[src/rtl/wallace_pkg.sv]
// Shared definitions for the iterative Wallace multiplier: digit width,
// controller state encoding and the operand magnitude helper.
package wallace_pkg;

    localparam int DIGIT_W = 8;

    typedef enum logic [1:0] {
        IDLE = 2'd0,
        BUSY = 2'd1,
        FIX  = 2'd2,
        DONE = 2'd3
    } state_t;

    // Magnitude of a 64-bit value that the caller has already sign- or
    // zero-extended from its native width. The most negative native value
    // maps to 2^(WIDTH-1), which still fits the native width unsigned.
    function automatic logic [63:0] abs_w(input logic [63:0] value, input logic sgn);
        return (sgn && value[63]) ? (~value + 64'd1) : value;
    endfunction

endpackage

[src/rtl/mul_digit_row.sv]
// Combinational WIDTH x 8 unsigned product built from WIDTH/8 Wallace cells.
// Each cell reduces its eight partial products with carry-save adders
// (8 -> 6 -> 4 -> 3 -> 2 rows) and finishes with one carry-propagate add.
module mul_digit_row #(
    parameter int WIDTH = 32
) (
    input  logic [WIDTH-1:0]   a_i,
    input  logic [7:0]         d_i,
    output logic [WIDTH+7:0]   p_o
);

    localparam int N = WIDTH / 8;

    function automatic void csa(input  logic [15:0] x,
                                input  logic [15:0] y,
                                input  logic [15:0] z,
                                output logic [15:0] s,
                                output logic [15:0] c);
        s = x ^ y ^ z;
        c = ((x & y) | (x & z) | (y & z)) << 1;
    endfunction

    function automatic logic [15:0] wallace8(input logic [7:0] a, input logic [7:0] b);
        logic [15:0] pp [8];
        logic [15:0] s0, c0, s1, c1, s2, c2, s3, c3, s4, c4, s5, c5;
        for (int i = 0; i < 8; i++)
            pp[i] = b[i] ? (16'(a) << i) : 16'd0;
        csa(pp[0], pp[1], pp[2], s0, c0);
        csa(pp[3], pp[4], pp[5], s1, c1);
        csa(s0, c0, s1, s2, c2);
        csa(c1, pp[6], pp[7], s3, c3);
        csa(s2, c2, s3, s4, c4);
        csa(s4, c4, c3, s5, c5);
        return s5 + c5;
    endfunction

    logic [WIDTH+7:0] sum;

    // Sum the byte-slice products, each weighted by its byte position.
    always_comb begin
        sum = '0;
        for (int k = 0; k < N; k++)
            sum = sum + ((WIDTH + 8)'(wallace8(a_i[8*k +: 8], d_i)) << (8 * k));
    end

    assign p_o = sum;

endmodule

[src/rtl/wallace_mul_iter.sv]
// Iterative signed/unsigned multiplier: one 8-bit multiplier digit per
// cycle through a single mul_digit_row, accumulated into a 2*WIDTH register,
// sign applied in a final FIX cycle. Valid/ready on both sides.
// Optional build macro WALLACE_MUL_ZERO_SKIP_EN: finish early once all
// remaining multiplier digits are zero.
//
// state | meaning
// IDLE  | waiting for operands, in_ready high
// BUSY  | accumulating one multiplier digit per cycle
// FIX   | applying the result sign into the output register
// DONE  | product valid, held until the sink accepts it
module wallace_mul_iter
    import wallace_pkg::*;
#(
    parameter int WIDTH = 32
) (
    input  logic                 clk,
    input  logic                 rst,
    input  logic                 in_valid,
    output logic                 in_ready,
    input  logic                 in_sgn,
    input  logic [WIDTH-1:0]     in_a,
    input  logic [WIDTH-1:0]     in_b,
    output logic                 out_valid,
    input  logic                 out_ready,
    output logic [2*WIDTH-1:0]   out_p,
    output logic                 busy
);

    localparam int N     = WIDTH / DIGIT_W;
    localparam int IDX_W = (N > 1) ? $clog2(N) : 1;
    localparam int PW    = 2 * WIDTH;

    state_t                   state_q, state_d;
    logic [PW-1:0]            acc_q, acc_d;
    logic [PW-1:0]            p_q, p_d;
    logic [WIDTH-1:0]         a_mag_q, a_mag_d;
    logic [WIDTH-1:0]         b_mag_q, b_mag_d;
    logic                     neg_q, neg_d;
    logic [IDX_W-1:0]         idx_q, idx_d;
    logic [DIGIT_W-1:0]       digit;
    logic [WIDTH+DIGIT_W-1:0] row_p;
    logic                     last_digit;

    assign digit = DIGIT_W'(b_mag_q >> (DIGIT_W * 32'(idx_q)));

    mul_digit_row #(.WIDTH(WIDTH)) u_row (
        .a_i (a_mag_q),
        .d_i (digit),
        .p_o (row_p)
    );

`ifdef WALLACE_MUL_ZERO_SKIP_EN
    assign last_digit = (idx_q == IDX_W'(N - 1)) ||
                        ((b_mag_q >> (DIGIT_W * (32'(idx_q) + 32'd1))) == '0);
`else
    assign last_digit = (idx_q == IDX_W'(N - 1));
`endif

    // Next-state and datapath update; handshake outputs decoded from state.
    always_comb begin
        state_d   = state_q;
        acc_d     = acc_q;
        p_d       = p_q;
        a_mag_d   = a_mag_q;
        b_mag_d   = b_mag_q;
        neg_d     = neg_q;
        idx_d     = idx_q;
        in_ready  = 1'b0;
        out_valid = 1'b0;
        case (state_q)
            IDLE: begin
                in_ready = 1'b1;
                if (in_valid) begin
                    a_mag_d = WIDTH'(abs_w(in_sgn ? 64'($signed(in_a)) : 64'(in_a), in_sgn));
                    b_mag_d = WIDTH'(abs_w(in_sgn ? 64'($signed(in_b)) : 64'(in_b), in_sgn));
                    neg_d   = in_sgn & (in_a[WIDTH-1] ^ in_b[WIDTH-1]);
                    acc_d   = '0;
                    idx_d   = '0;
                    state_d = BUSY;
                end
            end
            BUSY: begin
                acc_d = acc_q + (PW'(row_p) << (DIGIT_W * 32'(idx_q)));
                idx_d = idx_q + IDX_W'(1);
                if (last_digit)
                    state_d = FIX;
            end
            FIX: begin
                p_d     = neg_q ? (~acc_q + PW'(1)) : acc_q;
                state_d = DONE;
            end
            DONE: begin
                out_valid = 1'b1;
                if (out_ready)
                    state_d = IDLE;
            end
            default: state_d = IDLE;
        endcase
    end

    // State and datapath registers; reset discards any partial transaction.
    always_ff @(posedge clk or posedge rst) begin
        if (rst) begin
            state_q <= IDLE;
            acc_q   <= '0;
            p_q     <= '0;
            a_mag_q <= '0;
            b_mag_q <= '0;
            neg_q   <= 1'b0;
            idx_q   <= '0;
        end else begin
            state_q <= state_d;
            acc_q   <= acc_d;
            p_q     <= p_d;
            a_mag_q <= a_mag_d;
            b_mag_q <= b_mag_d;
            neg_q   <= neg_d;
            idx_q   <= idx_d;
        end
    end

    assign out_p = p_q;
    assign busy  = (state_q != IDLE);

endmodule

[config.mk]
export PLATFORM = asap7
export DESIGN_NAME = wallace_mul_iter
export DESIGN_NICKNAME = d
export VERILOG_FILES = /design/src/rtl/wallace_pkg.sv /design/src/rtl/mul_digit_row.sv /design/src/rtl/wallace_mul_iter.sv
export SDC_FILE = /design/constraint.sdc
export NUM_CORES = 1
export LEC_CHECK = 0
export BUFFER_PORTS_ARGS = -buffer_cell BUFx2_ASAP7_75t_R
export CAP_MARGIN = 10
export CORE_MARGIN = 1
export CORE_UTILIZATION = 43
export CORNER = WC
export CTS_BUF_LIST = BUFx16f_ASAP7_75t_R
export CTS_CLUSTER_SIZE = 40
export DETAILED_ROUTE_END_ITERATION = 10
export PLACE_DENSITY_LB_ADDON = 0.08
export SYNTH_ARGS = -nofsm -noshare
export SYNTH_HDL_FRONTEND = slang
export SYNTH_SLANG_ARGS = --single-unit
[constraint.sdc]
# times in ps, capacitances in fF
create_clock -name clk -period 7500 [get_ports clk]
set_input_delay 750 -clock clk [delete_from_list [all_inputs] [get_ports clk]]
set_output_delay 750 -clock clk [all_outputs]
set_load 3 [all_outputs]
[asap7_excerpts/config.mk]
# From asap7/config.mk (excerpt)
# The design's config.mk overrides what is set with ?=.
export DONT_USE_CELLS          = *x1p*_ASAP7* *xp*_ASAP7*
export DONT_USE_CELLS          += SDF* ICG*
export IO_PLACER_H             ?= M4
export IO_PLACER_V             ?= M5
export MIN_ROUTING_LAYER       ?= M2
export MIN_CLK_ROUTING_LAYER   ?= M4
export MAX_ROUTING_LAYER       ?= M7
[asap7_excerpts/tech.lef]
# From asap7/lef/asap7_tech_1x_201209.lef (excerpt)
LAYER M2
  TYPE ROUTING ;
  DIRECTION HORIZONTAL ;
  WIDTH 0.018 ;
  PITCH 0.045 0.036 ;
END M2
LAYER M3
  TYPE ROUTING ;
  DIRECTION VERTICAL ;
  PITCH 0.036 ;
  WIDTH 0.018 ;
END M3
LAYER M4
  TYPE ROUTING ;
  DIRECTION HORIZONTAL ;
  PITCH 0.048 ;
  WIDTH 0.024 ;
END M4
LAYER M5
  TYPE ROUTING ;
  DIRECTION VERTICAL ;
  PITCH 0.048 ;
  WIDTH 0.024 ;
END M5
LAYER M6
  TYPE ROUTING ;
  DIRECTION HORIZONTAL ;
  PITCH 0.064 ;
  WIDTH 0.032 ;
END M6
LAYER M7
  TYPE ROUTING ;
  DIRECTION VERTICAL ;
  PITCH 0.064 ;
  WIDTH 0.032 ;
  TYPE ROUTING ;
  DIRECTION VERTICAL ;
END M7
# From asap7/lef/asap7sc7p5t_28_R_1x_220121a.lef (excerpt)
SITE asap7sc7p5t
  CLASS CORE ;
  SIZE 0.054 BY 0.270 ;
END asap7sc7p5t
[asap7_excerpts/setRC.tcl]
# From asap7/setRC.tcl (excerpt)
# kohm/um and fF/um, for estimates until the routed wires are extracted.
set_layer_rc -layer M2 -resistance 4.62311E-02 -capacitance 1.84542E-01
set_layer_rc -layer M3 -resistance 3.63251E-02 -capacitance 1.53955E-01
set_layer_rc -layer M4 -resistance 2.03083E-02 -capacitance 1.89434E-01
set_layer_rc -layer M5 -resistance 1.93005E-02 -capacitance 1.71593E-01
set_layer_rc -layer M6 -resistance 1.18619E-02 -capacitance 1.76146E-01
set_layer_rc -layer M7 -resistance 1.25311E-02 -capacitance 1.47030E-01
set_wire_rc -signal -resistance 3.23151E-02 -capacitance 1.73323E-01
set_wire_rc -clock -resistance 5.13971E-02 -capacitance 1.44549E-01
[asap7_excerpts/cells.lib]
/* An excerpt, not the whole library; the values are those that the flow read. It holds, for a
   selection of cell families, the type with the most instances after synthesis (run 1). It also
   covers part of the worst setup path after synthesis (run 1). Delay tables are given for some arcs
   of that path, cut to the rows and columns near its slews and loads. Of an arc's conditions, only
   those that set its delay on the path are kept. The other tables are samples, cut to their first
   index points. All files have the units and conditions of the first. Everything else is left out.
   */
/* asap7/lib/NLDM/asap7sc7p5t_AO_RVT_SS_nldm_211120.lib.gz */
library (asap7sc7p5t_AO_RVT_SS_nldm_211120) {
  delay_model : table_lookup;
  capacitive_load_unit (1,ff);
  leakage_power_unit : "1pW";
  time_unit : "1ps";
  voltage_unit : "1V";
  nom_temperature : 100;
  nom_voltage : 0.63;
  operating_conditions (PVT_0P63V_100C) {
    process : 1;
    temperature : 100;
    voltage : 0.63;
  }
  lu_table_template (delay_template_7x7_x1) {
    variable_1 : input_net_transition;
    variable_2 : total_output_net_capacitance;
  }
  cell (AO21x1_ASAP7_75t_R) {
    area : 0.08748;
    pin (Y) {
      direction : output;
      function : "(A1 * A2) + (B)";
      max_capacitance : 46.08;
      timing () {
        related_pin : "A1";
        timing_sense : positive_unate;
        timing_type : combinational;
        cell_fall (delay_template_7x7_x1) {
          index_1 ("20, 40, 80");
          index_2 ("0.72, 1.44");
          values ( \
            "33.9511, 38.566", \
            "39.9389, 44.5827", \
            "48.8057, 53.6596" \
          );
        }
      }
    }
    pin (A1) {
      direction : input;
      capacitance : 0.514506;
      rise_capacitance : 0.514506;
      fall_capacitance : 0.50706;
    }
    pin (A2) {
      direction : input;
      capacitance : 0.528252;
      rise_capacitance : 0.528014;
      fall_capacitance : 0.528252;
    }
    pin (B) {
      direction : input;
      capacitance : 0.529141;
      rise_capacitance : 0.525341;
      fall_capacitance : 0.529141;
    }
  }
}
/* asap7/lib/NLDM/asap7sc7p5t_INVBUF_RVT_SS_nldm_220122.lib.gz */
library (asap7sc7p5t_INVBUF_RVT_SS_nldm_211120) {
  lu_table_template (delay_template_7x7_x1) {
    variable_1 : input_net_transition;
    variable_2 : total_output_net_capacitance;
  }
  cell (BUFx2_ASAP7_75t_R) {
    area : 0.0729;
    pin (Y) {
      direction : output;
      function : "A";
      max_capacitance : 92.16;
      timing () {
        related_pin : "A";
        timing_sense : positive_unate;
        timing_type : combinational;
        cell_rise (delay_template_7x7_x1) {
          index_1 ("10, 20, 40, 80, 160");
          index_2 ("1.44, 2.88, 5.76, 11.52");
          values ( \
            "26.3042, 31.6256, 41.1868, 59.9505", \
            "29.897, 35.1704, 44.8399, 63.53", \
            "36.702, 41.9959, 51.6744, 70.2806", \
            "46.8935, 52.3365, 62.1418, 80.8792", \
            "60.9308, 66.7068, 76.5867, 95.437" \
          );
        }
      }
    }
    pin (A) {
      direction : input;
      capacitance : 0.5065;
      rise_capacitance : 0.5065;
      fall_capacitance : 0.506375;
    }
  }
  cell (INVx1_ASAP7_75t_R) {
    area : 0.04374;
    leakage_power () {
      value : 707.158;
    }
    pin (Y) {
      direction : output;
      function : "!A";
      max_capacitance : 46.08;
    }
    pin (A) {
      direction : input;
      capacitance : 0.578766;
      rise_capacitance : 0.578766;
      fall_capacitance : 0.578112;
    }
  }
}
/* asap7/lib/NLDM/asap7sc7p5t_OA_RVT_SS_nldm_211120.lib.gz */
library (asap7sc7p5t_OA_RVT_SS_nldm_211120) {
  lu_table_template (delay_template_7x7_x1) {
    variable_1 : input_net_transition;
    variable_2 : total_output_net_capacitance;
  }
  cell (OA211x2_ASAP7_75t_R) {
    area : 0.11664;
    pin (Y) {
      direction : output;
      function : "(A1 * B * C) + (A2 * B * C)";
      max_capacitance : 92.16;
      timing () {
        related_pin : "B";
        timing_sense : positive_unate;
        timing_type : combinational;
        when : "(A1 * A2 * C)";
        cell_fall (delay_template_7x7_x1) {
          index_1 ("10, 20");
          index_2 ("1.44, 2.88, 5.76");
          values ( \
            "54.3689, 60.5942, 70.3764", \
            "57.5715, 63.7942, 73.5612" \
          );
        }
      }
    }
    pin (A1) {
      direction : input;
      capacitance : 0.452518;
      rise_capacitance : 0.450054;
      fall_capacitance : 0.452518;
    }
    pin (A2) {
      direction : input;
      capacitance : 0.481403;
      rise_capacitance : 0.481403;
      fall_capacitance : 0.480953;
    }
    pin (B) {
      direction : input;
      capacitance : 0.364942;
      rise_capacitance : 0.364942;
      fall_capacitance : 0.359935;
    }
    pin (C) {
      direction : input;
      capacitance : 0.375156;
      rise_capacitance : 0.375156;
      fall_capacitance : 0.368269;
    }
  }
}
/* asap7/lib/NLDM/asap7sc7p5t_SIMPLE_RVT_SS_nldm_211120.lib.gz */
library (asap7sc7p5t_SIMPLE_RVT_SS_nldm_211120) {
  lu_table_template (delay_template_7x7_x1) {
    variable_1 : input_net_transition;
    variable_2 : total_output_net_capacitance;
  }
  power_lut_template (power_template_7x7_x1) {
    variable_1 : input_transition_time;
    variable_2 : total_output_net_capacitance;
  }
  cell (NAND2x1_ASAP7_75t_R) {
    area : 0.08748;
    pin (Y) {
      direction : output;
      function : "(!A) + (!B)";
      max_capacitance : 46.08;
      timing () {
        related_pin : "B";
        timing_sense : negative_unate;
        timing_type : combinational;
        cell_rise (delay_template_7x7_x1) {
          index_1 ("20, 40, 80");
          index_2 ("0.72, 1.44");
          values ( \
            "17.548, 22.3197", \
            "23.1055, 29.3877", \
            "30.7731, 39.3122" \
          );
        }
      }
    }
    pin (A) {
      direction : input;
      capacitance : 0.924899;
      rise_capacitance : 0.924899;
      fall_capacitance : 0.89242;
    }
    pin (B) {
      direction : input;
      capacitance : 0.924444;
      rise_capacitance : 0.924352;
      fall_capacitance : 0.924444;
    }
  }
  cell (NOR2x1_ASAP7_75t_R) {
    area : 0.08748;
    leakage_power () {
      value : 1352.53;
    }
    pin (Y) {
      direction : output;
      function : "(!A * !B)";
      max_capacitance : 46.08;
      internal_power () {
        related_pin : "B";
        rise_power (power_template_7x7_x1) {
          index_1 ("5, 10");
          index_2 ("0.72, 1.44, 2.88");
          values ( \
            "0.179063, 0.181669, 0.1831", \
            "0.174262, 0.177388, 0.180003" \
          );
        }
      }
    }
    pin (A) {
      direction : input;
      capacitance : 0.940205;
      rise_capacitance : 0.913092;
      fall_capacitance : 0.940205;
    }
    pin (B) {
      direction : input;
      capacitance : 0.955654;
      rise_capacitance : 0.955654;
      fall_capacitance : 0.953931;
    }
  }
  cell (OR4x1_ASAP7_75t_R) {
    area : 0.10206;
    pin (Y) {
      direction : output;
      function : "(A) + (B) + (C) + (D)";
      max_capacitance : 46.08;
      timing () {
        related_pin : "D";
        timing_sense : positive_unate;
        timing_type : combinational;
        cell_fall (delay_template_7x7_x1) {
          index_1 ("20, 40");
          index_2 ("0.72, 1.44, 2.88");
          values ( \
            "59.705, 66.0229, 76.118", \
            "62.8918, 69.2171, 79.3043" \
          );
        }
      }
    }
    pin (A) {
      direction : input;
      capacitance : 0.553988;
      rise_capacitance : 0.553988;
      fall_capacitance : 0.55117;
    }
    pin (B) {
      direction : input;
      capacitance : 0.50988;
      rise_capacitance : 0.503481;
      fall_capacitance : 0.50988;
    }
    pin (C) {
      direction : input;
      capacitance : 0.505853;
      rise_capacitance : 0.497947;
      fall_capacitance : 0.505853;
    }
    pin (D) {
      direction : input;
      capacitance : 0.524946;
      rise_capacitance : 0.515291;
      fall_capacitance : 0.524946;
    }
  }
  cell (XNOR2x2_ASAP7_75t_R) {
    area : 0.16038;
    leakage_power () {
      value : 3279.96;
    }
    pin (Y) {
      direction : output;
      function : "(A * B) + (!A * !B)";
      max_capacitance : 92.16;
      internal_power () {
        related_pin : "B";
        when : "!A";
        rise_power (power_template_7x7_x1) {
          index_1 ("5, 10, 20");
          index_2 ("1.44, 2.88");
          values ( \
            "0.379542, 0.384957", \
            "0.376069, 0.38137", \
            "0.372643, 0.377975" \
          );
        }
      }
    }
    pin (A) {
      direction : input;
      capacitance : 0.902191;
      rise_capacitance : 0.901377;
      fall_capacitance : 0.902191;
    }
    pin (B) {
      direction : input;
      capacitance : 0.858791;
      rise_capacitance : 0.858791;
      fall_capacitance : 0.773648;
    }
  }
}
## Word-level counts from Yosys, hierarchy flattened

Index checks and enable logic that the tools add are counted.

- Bits in registers: 197
- Output and inout port bits: 67
- Word-level logic and storage cells: 256

- $add $sub $neg: 12
- Equality and inequality tests: 7
- Shifts and indexed selects: 2
- Multiplexer cells: 47
- Bitwise logic cells: 173
- Reduce and logical (&&, ||, !) cells: 8

Operators with widths:

| cell | number |
|---|---|
| $and 15x15->15 | 62 |
| $or 15x15->15 | 45 |
| $xor 16x16->16 | 29 |
| $mux 64 | 4 |
| $pmux 64 s2 | 1 |
| $add 16x16->16 | 4 |
| $add 32x1->32 const B | 2 |
| $add 64x1->64 const B | 1 |
| $add 64x64->64 | 1 |
| $mux 32 | 2 |
| $not 32->32 | 2 |
| $not 64->64 | 1 |
| $shl 40x5->64 | 1 |
| $xor 16x13->16 | 4 |
| $xor 16x14->16 | 4 |
| $xor 16x15->16 | 4 |
| $mux 15 | 4 |
| $mux 14 | 4 |
| $mux 13 | 4 |
| $mux 12 | 4 |
| $xor 16x10->16 | 3 |
| $mux 11 | 4 |
| $add 40x32->40 | 1 |
| $add 40x40->40 | 1 |
| other kinds (36) | 57 |

## Logic depth before layout (Yosys ltp)

Gate-level depths: netlist (run 1).

- Depth after elaboration: 21
- Gate-level depth with buffers: 60

## Cells and area by module

Synthesis (run 1) repeated with hierarchy kept, for this count alone.

- Cells, all modules: 3618
- Area total of the unflattened synthesis: 430.402 µm²

Modules (own cells, without submodules):

| module | times used | cells each | area an instance (µm²) |
|---|---|---|---|
| wallace_mul_iter | 1 | 2392 | 292.475 |
| mul_digit_row | 1 | 1226 | 137.927 |

## Worst setup path after synthesis (run 1)

No wires, ideal clock.

- Path type: register to register
- Start: reg idx_q[0]
- End: reg acc_q[63]
- Arrival time: 3046.2 ps
- Data required time: 7458.8 ps
- Slack: 4412.6 ps
- Cell stages (with the launch flop): 56
- Path buffers: 12
- Clock period less this slack: 3087.4 ps
- Cells stage by stage: DFFASRHQNx1 BUFx12f BUFx12f BUFx2 BUFx2 BUFx2 BUFx2 BUFx2 BUFx2 BUFx2 NAND2x1 OA211x2 INVx1 OA21x2 BUFx2 BUFx2 BUFx2 OR2x2 [20 not listed] XNOR2x2 FAx1 INVx1 OA211x2 OR3x1 AND3x1 AO221x1 OA221x2 XNOR2x1 OR4x1 OR3x1 AO21x1 AO21x1 AO21x1 OR5x1 NAND2x1 XNOR2x2 OAI22x1

- Cells in the longest elaborated chain, start to end: 21
- Elaborated cells between the ends (all ways): 211
- Those cells by class: add/sub (8); shift (2); mux (33); bitwise (168)

RTL lines:

| what | line | RTL |
|---|---|---|
| start, declared | wallace_mul_iter.sv:40 | `logic [IDX_W-1:0] idx_q, idx_d;` |
| start signal, assigned | wallace_mul_iter.sv:119 | `idx_q <= idx_d;` |
| $shr 32x5->8 | wallace_mul_iter.sv:45 | `assign digit = DIGIT_W'(b_mag_q >> (DIGIT_W * 32'(idx_q)));` |
| $mux 8 (tied with other cells) | mul_digit_row.sv:27 | `pp[i] = b[i] ? (16'(a) << i) : 16'd0;` |
| $and 15x15->15 | mul_digit_row.sv:20 | `c = ((x & y) \| (x & z) \| (y & z)) << 1;` |
| $or 15x15->15 (2 in series) | mul_digit_row.sv:20 |  |
| $and 15x15->15 | mul_digit_row.sv:20 |  |
| $or 15x15->15 (2 in series) | mul_digit_row.sv:20 |  |
| $and 15x15->15 | mul_digit_row.sv:20 |  |
| $or 15x15->15 (2 in series) | mul_digit_row.sv:20 |  |
| $and 15x15->15 | mul_digit_row.sv:20 |  |
| $or 15x15->15 (2 in series) | mul_digit_row.sv:20 |  |
| $add 16x16->16 | mul_digit_row.sv:34 | `return s5 + c5;` |
| $add 16x24->25 | mul_digit_row.sv:43 | `sum = sum + ((WIDTH + 8)'(wallace8(a_i[8*k +: 8], d_i)) << (8 * k));` |
| $add 40x32->40 | mul_digit_row.sv:43 |  |
| $add 40x40->40 | mul_digit_row.sv:43 |  |
| $shl 40x5->64 (*) | wallace_mul_iter.sv:84 | `acc_d = acc_q + (PW'(row_p) << (DIGIT_W * 32'(idx_q)));` |
| $add 64x64->64 (*) | wallace_mul_iter.sv:84 |  |
| $pmux 64 s2 (*) | wallace_mul_iter.sv:71 | `case (state_q)` |
| end signal, assigned | wallace_mul_iter.sv:106 | `acc_q <= '0;` |
| end signal, assigned | wallace_mul_iter.sv:114 | `acc_q <= acc_d;` |
| end, declared | wallace_mul_iter.sv:35 | `logic [PW-1:0] acc_q, acc_d;` |

Mark *: on every way between the ends. The rest lies on a longest branch, timed or not.
A chain may end at the register's enable or synchronous reset.

## Worst setup path after layout (run 1)

Same ends and word-level chain as after synthesis.

## The excerpt's cells in the synthesized netlist (run 1)

Cells by type:

| cell | number | total area (µm²) |
|---|---|---|
| INVx1 | 370 | 16.184 |
| XNOR2x2 | 267 | 42.821 |
| NOR2x1 | 245 | 21.433 |
| AO21x1 | 237 | 20.733 |
| BUFx2 | 219 | 15.965 |
| NAND2x1 | 189 | 16.534 |
| OA211x2 | 65 | 7.582 |
| OR4x1 | 46 | 4.695 |
| types not in the excerpt (46) | 2006 | 297.199 |
| total | 3644 | 443.145 |

## Slew, load and delay along the worst setup path after synthesis (run 1)

No wires, ideal clock.

- Path type: register to register
- Launch clock arrival: 0.0 ps

Arc by arc:

| cell | arc | edges | slew at the input (ps) | load (fF) | cell delay (ps) |
|---|---|---|---|---|---|
| DFFASRHQNx1 | CLK -> QN | rise -> rise | 0.0 | 2.18 | 88.6 |
| BUFx12f | A -> Y | rise -> rise | 52.1 | 8.94 | 37.9 |
| BUFx12f | A -> Y | rise -> rise | 19.2 | 9.89 | 29.0 |
| BUFx2 | A -> Y | rise -> rise | 19.1 | 5.64 | 44.1 |
| BUFx2 | A -> Y | rise -> rise | 45.4 | 7.82 | 59.7 |
| BUFx2 | A -> Y | rise -> rise | 61.0 | 6.00 | 57.9 |
| BUFx2 | A -> Y | rise -> rise | 48.7 | 5.92 | 54.5 |
| BUFx2 | A -> Y | rise -> rise | 47.8 | 7.12 | 58.1 |
| BUFx2 | A -> Y | rise -> rise | 56.1 | 6.98 | 59.9 |
| BUFx2 | A -> Y | rise -> rise | 55.4 | 5.56 | 55.0 |
| NAND2x1 | A -> Y | rise -> fall | 45.5 | 0.36 | 16.9 |
| OA211x2 | B -> Y | fall -> fall | 17.3 | 0.58 | 53.0 |
| [35 not listed] | n/a | n/a | n/a | n/a | n/a |
| AO221x1 | A1 -> Y | fall -> fall | 10.2 | 2.67 | 58.3 |
| OA221x2 | B2 -> Y | fall -> fall | 38.1 | 4.61 | 69.9 |
| XNOR2x1 | B -> Y | fall -> fall | 37.2 | 2.20 | 44.1 |
| OR4x1 | D -> Y | fall -> fall | 32.8 | 2.35 | 74.4 |
| OR3x1 | C -> Y | fall -> fall | 39.0 | 1.55 | 56.0 |
| AO21x1 | B -> Y | fall -> fall | 27.2 | 1.45 | 41.3 |
| AO21x1 | A2 -> Y | fall -> fall | 22.3 | 1.40 | 37.7 |
| AO21x1 | A1 -> Y | fall -> fall | 21.8 | 1.25 | 37.9 |
| OR5x1 | E -> Y | fall -> fall | 20.3 | 0.92 | 75.8 |
| NAND2x1 | B -> Y | fall -> rise | 28.4 | 0.90 | 21.3 |
| XNOR2x2 | A -> Y | rise -> fall | 24.0 | 0.90 | 55.1 |
| OAI22x1 | B1 -> Y | fall -> rise | 16.2 | 0.53 | 19.2 |

- Arrival time: 3046.2 ps
- Data required time: 7458.8 ps
- Slack: 4412.6 ps

==> results of run 1 <==
-- cell usage in the layout, fill, tap and decap left out, types with 13 or more instances in the layout --
master and n:
AO32x1 29, XNOR2x2 267, BUFx2 157, NAND3x1 19, AO31x2 19, OA31x2 28, OAI22x1 26, AO22x1 13
BUFx16f 17, AOI211x1 25, OA21x2 185, AND4x1 61, OR5x1 21, AOI22x1 13, DFFASRHQNx1 197, OR2x2 202
AO221x1 22, OR4x1 46, MAJx2 88, NOR3x1 22, AND5x1 14, AOI21x1 56, OR3x1 156, NOR2x1 245
TIEHIx1 197, AND2x2 188, OAI21x1 105, AOI221x1 13, XOR2x2 91, AO21x1 237, INVx1 368, AND3x1 167
FAx1 165, OA211x2 65, NAND2x1 189, AO211x2 23
-- final timing paths --
kind	cells past startpoint	start	to	slack (ps)
min reg2reg	1	acc_q[51]$_DFFE_PP0P_	acc_q[51]$_DFFE_PP0P_	88
min in group asynchronous	2	rst	out_p[12]$_DFFE_PP0P_	691
max	43	idx_q[0]$_DFFE_PP0P_	acc_q[63]$_DFFE_PP0P_	4580
min	1	acc_q[51]$_DFFE_PP0P_	acc_q[51]$_DFFE_PP0P_	88
max in group asynchronous	4	rst	b_mag_q[31]$_DFFE_PP0P_	6502
max reg2reg	43	idx_q[0]$_DFFE_PP0P_	acc_q[63]$_DFFE_PP0P_	4580
-- layer usage --
layer / track usage [%] / up-vias / wire length, um / share of wire (%)
M7: 0 / - / 0 / 0
M6: 0 / 0 / 0 / 0
M1: - / 12188 / - / -
M5: 1.381 / 0 / 124 / 1.2
M4: 2.405 / 96 / 812 / 7.5
M2: 28.53 / 18877 / 4697 / 44
M3: 21.75 / 1458 / 5143 / 48
-- Yosys cell counts, types with 5 or more instances --
cell type and instances:
OA31x2 28, OA33x2 6, AOI21x1 56, BUFx3 9, OA211x2 65, NAND2x1 189
AND3x1 167, XOR2x2 91, OA21x2 185, OA22x2 11, NOR2x1 245, AO21x1 237
AO22x1 13, AOI22x1 13, XNOR2x2 267, AO31x2 19, OR5x1 21, NOR3x1 22
BUFx2 219, INVx1 370, AND4x1 61, MAJx2 88, OAI21x1 105, AO32x1 29
FAx1 165, AOI211x1 25, AND2x2 188, NAND3x1 19, AOI221x1 13, XNOR2x1 7
OR2x2 202, AND5x1 14, OR3x1 156, AO221x1 22, OR4x1 46, DFFASRHQNx1 197
OAI22x1 26, AO211x2 23, OA221x2 5
-- stage by stage --
| step | util (%) | hold slack (ps) | cells | instance area [um^2] |
|---|---|---|---|---|
| final | 45.39 | 87.73 | 4112 | 463.9 |
| after global routing | 45.39 | 90.23 | 4112 | 463.9 |
| after CTS | 45.39 | 88.40 | 4112 | 463.9 |
| after detailed placement | 44.65 | 88.59 | 4080 | 456.3 |
| after global placement | 44.65 | 87.82 | 4080 | 456.3 |
| after floorplan | - | 85.23 | 3840 | 451.7 |
-- layout make-up --
class / count / area [um^2]
Clock inverter: 15 / 2.114
Timing Repair Buffer: 176 / 13.43
Fill cell: 5616 / 558.0
Tap cell: 296 / 8.631
Sequential cell: 197 / 74.68
Clock buffer: 17 / 5.453
Inverter: 371 / 16.33
Multi-Input combinational cell: 2843 / 334.7
Tie cell: 197 / 8.617
-- cells by family after synthesis --
logic type	count (synthesis)	synth area share, %
buffers and inverters	603	7.620
AND/OR/NAND/NOR	1338	27.81
adder cells (fa/ha/maj)	253	10.21
XOR/XNOR	365	13.23
other	1	0.009870
flip-flops	197	16.85
AO/OA/AOI/OAI	887	24.26
-- worst max-delay path, delay by kind of cell, from the launching register on --
family,cells,cell delay (ps)
adders and majority gates,9,888
AOI/OAI and AO/OA,14,746
and+or+nand+nor,10,507
buffers and inverters,6,376
xor gates and xnor gates,4,208
DFF,1,98
-- state kept, by name, indices dropped and copies added (netlist names) --
signal,cells
acc_q,64
out_p,64
a_mag_q,32
b_mag_q,32
idx_q,2
state_q,2
neg_q,1
==> results by group, run 1 <==
Yosys
  – #FFs+latches synth: 197
  – Synth cell types: 54
  – Post-Syn Area: 443.1 um^2
  – Post-synthesis async set-or-reset flop share: 100.0%
  – Syn Area/Cell: 0.1216 um^2
  – Mapped Cells: 3644
  – Post-synth top area share: 16.85%
  – YS warnings: 1
  – Most used DFF post-synth: DFFASRHQNx1
  – Top cells by area, synth: DFFASRHQNx1 (17%), XNOR2x2 (9.7%), FAx1 (7.6%)
  – Synth area leader: DFFASRHQNx1
  – Sequential cell area fraction in the yosys report: 16.85%

Detailed routing
  – Via/cell ratio: 7.933
  – WL per Instance: 2.621 um
  – Detail Route Antenna Nets: 0
  – DR vias: 32619
  – 1st-pass router iterations: 4
  – Starting DRT DRC Count: 821
  – Post-route DRC: 0
  – Final WL: 10780 um

Die
  – Die H: 34.10 um
  – I/O pins: 136
  – Die Width: 34.10 um
  – Initial Util: 43.36%
  – # rows: 118
  – Area of the core: 1022 um^2
  – Die ar.: 1163 um^2

Placement
  – Gpl congestion: 0.5995
  – Post-DP HPWL: 8831 um
  – IO Port Bufs: 135
  – Pre-CTS setup slack: 4607 ps

Global routing
  – Grt total ovfl: 0
  – Largest net degree at the start of global routing: 67
  – Overall Global Routing Usage: 11.09%
  – First-pass GRT wire length: 16330 um
  – Number of global-route vias before repair: 28565

Cells and area
  – Ant diodes: 0
  – Layout Nets: 4037
  – Layout cell share with drive strength beyond 1: 36.77%
  – Syn-to-layout area delta: 4.685%

Worst setup path
  – Max stage delay on crit path: 175 ps
  – Worst Setup Path Type: flip-flop to flip-flop
  – Critical Path AT: 2978 ps
  – Crit path required time: 7558 ps
  – Critical Path Fanout Max: 49
  – Max stage delay cell, worst path: FAx1
  – Crit-path most repeated cell: FAx1
  – Worst Setup Start Kind: flip-flop
  – CP endpoint kind: flip-flop

Timing
  – Skew final: 33.43 ps
  – Worst Tran Pin Value: 280.1 ps
  – Final Hold Fails: 0
  – Fmax: 0.3424 GHz
  – Setup TNS: 0 ps
  – # setup viols final: 0
  – Setup ws final: 4580 ps
  – Max transition margin: 12.47%
  – Tcrit/Tclk final: 38.94%
  – Period minus WS final: 2920 ps
  – RSZ-0062 raised after global routing: false
  – Pins Over Slew Limit: 0

Clock network
  – Number of clock sinks: 197
  – Clock Latency Late Sink: 118 ps
  – H-tree levels: 4
  – CTS root buf: BUFx16f
  – Reg clk slew, reported paths: 23 ps
  – CTS max path bufs: 2
  – CTS tree: built
  – Hold Buf Count CTS: 0
  – CTS Buf Count: 17
  – Post-CTS setup buffer count: 0
  – Post-cts resize count: 0

Worst hold path
  – Hold/Removal Path Class: flip-flop to flip-flop

Run status
  – Status: complete, no violations

Run
  – Max Cap Viol: 0
Power of run 1 is left out: the tool's default activity adds up to more than one toggle a clock period on the data nets, which glitch-free logic cannot reach.
==> inputs of run 2 (changes only) <==
==> constraint.sdc (replaced) <==
# times in ps, capacitances in fF
create_clock -name clk -period 2450 [get_ports clk]
set_input_delay 245 -clock clk [delete_from_list [all_inputs] [get_ports clk]]
set_output_delay 245 -clock clk [all_outputs]
set_load 3 [all_outputs]
==> run 2 against run 1 <==
Global-route usage grew 0.31 points. Final cell count grew 6.4%. Die area is the same. Non-clock buffer count increased by 259. Maximum frequency is 23% higher. Final area up 5.1%. Critical path type unchanged.
==> results by group, run 2 (same netlist as run 1, synthesis figures left out) <==
Detailed routing
  – Detail Route Antenna Nets: 0 (unchanged)
  – DR vias: 33889 (was 32619)
  – Post-route DRC: 0 (unchanged)
  – Starting DRT DRC Count: 689 (was 821)
  – Final WL: 11120 um (was 10780 um)
  – 1st-pass router iterations: 4 (unchanged)
  – Via/cell ratio: 7.748 (was 7.933)
  – WL per Instance: 2.542 um (was 2.621 um)

Timing
  – Pins Over Slew Limit: 0 (unchanged)
  – # setup viols final: 0 (unchanged)
  – Final Hold Fails: 0 (unchanged)
  – Period minus WS final: 2380 ps (was 2920 ps)
  – Max transition margin: 24.57% (was 12.47%)
  – Fin Hold WS: 88.34 ps (was 87.73 ps)
  – Skew final: 12.19 ps (was 33.43 ps)
  – Fmax: 0.4201 GHz (was 0.3424 GHz)
  – Worst Tran Pin Value: 241.4 ps (was 280.1 ps)
  – Tcrit/Tclk final: 97.16% (was 38.94%)

Die
  – Die ar.: 1163 um^2 (unchanged)
  – Die Width: 34.10 um (unchanged)
  – I/O pins: 136 (unchanged)
  – Initial Util: 43.36% (unchanged)
  – Die H: 34.10 um (unchanged)
  – Area of the core: 1022 um^2 (unchanged)
  – # rows: 118 (unchanged)

Worst setup path
  – Worst Setup Start Kind: flip-flop (unchanged)
  – Max stage delay cell, worst path: FAx1 (unchanged)
  – CP endpoint kind: flip-flop (unchanged)
  – Critical Path AT: 2440 ps (was 2978 ps)
  – Crit path required time: 2510 ps (was 7558 ps)
  – Worst Setup Path Type: flip-flop to flip-flop (unchanged)
  – Max stage delay on crit path: 116 ps (was 175 ps)
  – Flop2flop setup slack: 70 ps (was 4580 ps)
  – Critical Path Fanout Max: 23 (was 49)
  – Crit-path most repeated cell: FAx1 (unchanged)

Clock network
  – Number of clock sinks: 197 (unchanged)
  – Clock Latency Late Sink: 95 ps (was 118 ps)
  – H-tree levels: 4 (unchanged)
  – CTS root buf: BUFx16f (unchanged)
  – Reg clk slew, reported paths: 20 ps (was 23 ps)
  – CTS tree: built (unchanged)
  – Hold Buf Count CTS: 0 (unchanged)
  – CTS max path bufs: 2 (unchanged)
  – CTS Buf Count: 17 (unchanged)

Placement
  – Post-DP HPWL: 9074 um (was 8831 um)
  – IO Port Bufs: 135 (unchanged)
  – Placed inst area: 472.0 um^2 (was 456.3 um^2)
  – Gpl congestion: 0.5971 (was 0.5995)
  – Cell count after placement: 4281 (was 4080)

Global routing
  – Largest net degree at the start of global routing: 66 (was 67)
  – First-pass GRT wire length: 16800 um (was 16330 um)
  – Grt total ovfl: 0 (unchanged)
  – Number of global-route vias before repair: 29854 (was 28565)
  – Overall Global Routing Usage: 11.39% (was 11.09%)

Cells and area
  – Layout Nets: 4299 (was 4037)
  – Ant diodes: 0 (unchanged)
  – Finished Layout Cells: 4374 (was 4112)
  – Most frequent cells in the layout: INVx1 (364), BUFx2 (364), XNOR2x2 (267), NOR2x1 (237), AO21x1 (235) (was INVx1 (368), XNOR2x2 (267), NOR2x1 (245), AO21x1 (237), OR2x2 (202))
  – Filler Cell Count: 5720 (was 5616)
  – Syn-to-layout area delta: 9.992% (was 4.685%)
  – Fin area: 487.4 um^2 (was 463.9 um^2)
  – Layout cell share with drive strength beyond 1: 41.52% (was 36.77%)

Run status
  – Status: complete, no violations (unchanged)

Worst hold path
  – Hold/Removal Path Class: flip-flop to flip-flop (unchanged)

Run
  – Max Cap Viol: 0 (unchanged)
## run 2: final timing paths
kind                                       from                 endpoint  cells after the start
max in group asynchronous                   rst  a_mag_q[31]$_DFFE_PP0P_                      4
setup reg to reg           idx_q[0]$_DFFE_PP0P_    acc_q[58]$_DFFE_PP0P_                     45
hold / removal             acc_q[4]$_DFFE_PP0P_     acc_q[4]$_DFFE_PP0P_                      1
hold reg to reg            acc_q[4]$_DFFE_PP0P_     acc_q[4]$_DFFE_PP0P_                      1
setup / recovery           idx_q[0]$_DFFE_PP0P_    acc_q[58]$_DFFE_PP0P_                     45
min in group asynchronous                   rst     out_p[9]$_DFFE_PP0P_                      2
## run 2: routing by layer
metal / routed length (um) / global-route usage (%) / share of wire (%)
M4: 677 / 1.462 / 6.1
M5: 160 / 1.725 / 1.4
M7: 0 / 0 / 0
M2: 4853 / 29.40 / 44
M3: 5427 / 22.83 / 49
M6: 0 / 0 / 0
## run 2: cell type report
class,count,area (um^2),share of cell area [%]
multi-input combinational,2846,336.3,69.00
sequential,197,74.68,15.32
timing repair buffer,435,34.98,7.176
inverter,371,16.37,3.359
tap,296,8.631,1.771
tie,197,8.617,1.768
clock buffer,17,5.453,1.119
clock inverter,15,2.347,0.4816
## run 2: metrics by stage
stage	setup TNS (ps)	setup slack, ps	utilization [%]
6_report	0	69.59	47.70
5_1_grt	-1.068	-0.6368	47.70
4_1_cts	0	0.6761	47.04
3_5_place_dp	-252.1	-28.20	46.19
3_3_place_gp	-8.007	-4.599	46.19
2_1_floorplan	-10937	-385.2	-
## run 2: repair_timing
item	in CTS	in global routing
setup buffers	10	44
pin swaps	8	57
resized for setup	7	67
gates cloned	0	8
endpoints found under the setup margin	17	24
## run 2: critical path, delay by kind of cell (launching register included)
| kind | cells | cell delay (ps) |
|---|---|---|
| adders and majority gates | 10 | 623 |
| AOI/OAI and AO/OA | 12 | 558 |
| and+or+nand+nor | 10 | 487 |
| xor gates and xnor gates | 5 | 296 |
| buffers and inverters | 8 | 259 |
| DFF | 1 | 112 |
Power of run 2 is left out for the same reason.
==> inputs of run 3 (changes only) <==
--- a/config.mk
+++ b/config.mk
@@ -8,7 +8,7 @@
 export BUFFER_PORTS_ARGS = -buffer_cell BUFx2_ASAP7_75t_R
 export CAP_MARGIN = 10
 export CORE_MARGIN = 1
-export CORE_UTILIZATION = 43
+export CORE_UTILIZATION = 30
 export CORNER = WC
 export CTS_BUF_LIST = BUFx16f_ASAP7_75t_R
 export CTS_CLUSTER_SIZE = 40
==> run 3 against run 2 <==
First-iteration DRC count fell by 1.0%. Register-to-register slack got worse by 7 ps. Setup slack got worse by 6.7 ps. Hold slack improved by 0.47 ps. Non-clock buffer count rose by 299. Sequential share of layout area fell by 0.73 points. Sequential cell count did not move. Die area rose by 41%. Global-route usage fell by 2.0 points. Count of clock-buffer cells in the layout did not move.
==> results by group, run 3 (same netlist as run 1, synthesis figures left out) <==
Worst setup path
  – Critical Path Fanout Max: 11 (was 23)
  – Max stage delay on crit path: 115 ps (was 116 ps)
  – Crit-path most repeated cell: FAx1 (unchanged)
  – Max stage delay cell, worst path: FAx1 (unchanged)
  – Critical Path AT: 2449 ps (was 2440 ps)
  – Worst Setup Start Kind: flip-flop (unchanged)
  – Crit path required time: 2511 ps (was 2510 ps)
  – Worst Setup Path Type: flip-flop to flip-flop (unchanged)
  – CP endpoint kind: flip-flop (unchanged)

Detailed routing
  – Via/cell ratio: 7.381 (was 7.748)
  – WL M4: 533 um (was 677 um)
  – Final WL: 12860 um (was 11120 um)
  – Starting DRT DRC Count: 682 (was 689)
  – Highest Signal Layer: M5
  – 1st-pass router iterations: 4 (unchanged)
  – DR vias: 34912 (was 33889)
  – WL per Instance: 2.719 um (was 2.542 um)
  – DR WL M3: 6223 um (was 5427 um)
  – Detail Route Antenna Nets: 0 (unchanged)
  – Post-route DRC: 0 (unchanged)
  – Wire length on M2: 6012 um (was 4853 um)

Timing
  – Setup TNS: 0 ps (unchanged)
  – RSZ-0062 raised after global routing: true
  – Pins Over Slew Limit: 0 (unchanged)
  – Period minus WS final: 2387 ps (was 2380 ps)
  – Fin Hold WS: 88.81 ps (was 88.34 ps)
  – Max transition margin: 7.209% (was 24.57%)
  – Final Hold Fails: 0 (unchanged)
  – Worst Tran Pin Value: 296.9 ps (was 241.4 ps)
  – Tcrit/Tclk final: 97.43% (was 97.16%)
  – # setup viols final: 0 (unchanged)
  – Skew final: 28.67 ps (was 12.19 ps)
  – Fmax: 0.4189 GHz (was 0.4201 GHz)

Run status
  – Status: complete, no violations (unchanged)

Cells and area
  – Filler Cell Count: 7587 (was 5720)
  – Fin area: 511.7 um^2 (was 487.4 um^2)
  – Most frequent cells in the layout: BUFx2 (624), INVx1 (362), XNOR2x2 (267), NOR2x1 (241), AO21x1 (236) (was INVx1 (364), BUFx2 (364), XNOR2x2 (267), NOR2x1 (237), AO21x1 (235))
  – Layout Nets: 4595 (was 4299)
  – Area of the multi-input gates: 335.9 um^2 (was 336.3 um^2)
  – Ant diodes: 0 (unchanged)
  – Syn-to-layout area delta: 15.48% (was 9.992%)
  – Reg area: 74.68 um^2 (unchanged)
  – Layout cell share with drive strength beyond 1: 45.34% (was 41.52%)
  – Finished Layout Cells: 4730 (was 4374)
  – Most common cell after layout, fill and taps aside: BUFx2

Placement
  – Cell count after placement: 4632 (was 4281)
  – Gpl congestion: 0.5862 (was 0.5971)
  – Post-DP HPWL: 10650 um (was 9074 um)
  – Placed inst area: 495.9 um^2 (was 472.0 um^2)
  – IO Port Bufs: 135 (unchanged)

Die
  – Die H: 40.43 um (was 34.10 um)
  – Die Width: 40.43 um (was 34.10 um)
  – Initial Util: 30.10% (was 43.36%)
  – Area of the core: 1472 um^2 (was 1022 um^2)
  – # rows: 142 (was 118)
  – I/O pins: 136 (unchanged)
  – Die ar.: 1635 um^2 (was 1163 um^2)

Global routing
  – Grt total ovfl: 0 (unchanged)
  – First-pass GRT wire length: 18850 um (was 16800 um)
  – Largest net degree at the start of global routing: 58 (was 66)
  – Overall Global Routing Usage: 9.391% (was 11.39%)
  – Number of global-route vias before repair: 30897 (was 29854)

Clock network
  – Number of clock sinks: 197 (unchanged)
  – Reg clk slew, reported paths: 25 ps (was 20 ps)
  – Hold Buf Count CTS: 0 (unchanged)
  – CTS tree: built (unchanged)
  – Clock Latency Late Sink: 113 ps (was 95 ps)
  – CTS Buf Count: 17 (unchanged)
  – H-tree levels: 4 (unchanged)
  – CTS root buf: BUFx16f (unchanged)
  – CTS max path bufs: 2 (unchanged)

Run
  – Max Cap Viol: 0 (unchanged)

Worst hold path
  – Hold/Removal Path Class: flip-flop to flip-flop (unchanged)
-- run 3: changes by cell type in the layout (fill, tap and decap cells not counted), sizes merged --
cell and delta:
BUF +299, OAI21 -1, OA31 -1, OA21 -1, INV -2, CKINVDC +2
-- run 3: stage by stage --
| stage | util (%) | worst slack, ps |
|---|---|---|
| floorplan | - | -385.2 |
| global placement | 33.69 | -27.82 |
| detailed placement | 33.69 | -23.29 |
| CTS | 34.30 | 1.866 |
| global route | 34.76 | -22.38 |
| finish | 34.76 | 62.87 |
-- run 3: final cells by class --
class	instances	area share [%]
multi-input cells	2843	65.63
flip-flops and latches	197	14.59
repair buffers	734	11.18
inverters	371	3.205
well taps	356	2.029
tie cells	197	1.684
clock buffers	17	1.066
clock inverters	15	0.6183
-- run 3: final timing paths --
path                                 startpoint  slack [ps]  cells after the start                    end
max                        idx_q[0]$_DFFE_PP0P_          63                     49  acc_q[61]$_DFFE_PP0P_
min                        acc_q[6]$_DFFE_PP0P_          89                      1   acc_q[6]$_DFFE_PP0P_
max reg2reg                idx_q[0]$_DFFE_PP0P_          63                     49  acc_q[61]$_DFFE_PP0P_
min reg2reg                acc_q[6]$_DFFE_PP0P_          89                      1   acc_q[6]$_DFFE_PP0P_
max in group asynchronous                   rst        2057                      3  acc_q[48]$_DFFE_PP0P_
min in group asynchronous                   rst         172                      2  acc_q[13]$_DFFE_PP0P_
-- run 3: critical path, delay by kind of cell, from the launching register on --
kind | cells | cell delay (ps)
compound gates | 15 | 701
fa+ha+maj | 10 | 589
buf+inv | 12 | 401
simple gates | 8 | 326
xor+xnor | 4 | 209
flops | 1 | 111
-- run 3: what timing repair did --
item,CTS,global route
setup buffers,4,59
cloned,0,3
pin swaps,4,105
endpoints found under the setup margin,12,18
gates resized for setup,0,60
hold endpoints to repair,0,0
-- run 3: metal layers --
layer | vias up | track usage [%]
M7 | - | 0
M6 | 0 | 0
M5 | 0 | 0.8802
M4 | 82 | 1.474
M3 | 1062 | 18.70
M2 | 20467 | 24.51
M1 | 13301 | -
Power of run 3 is left out for the same reason.
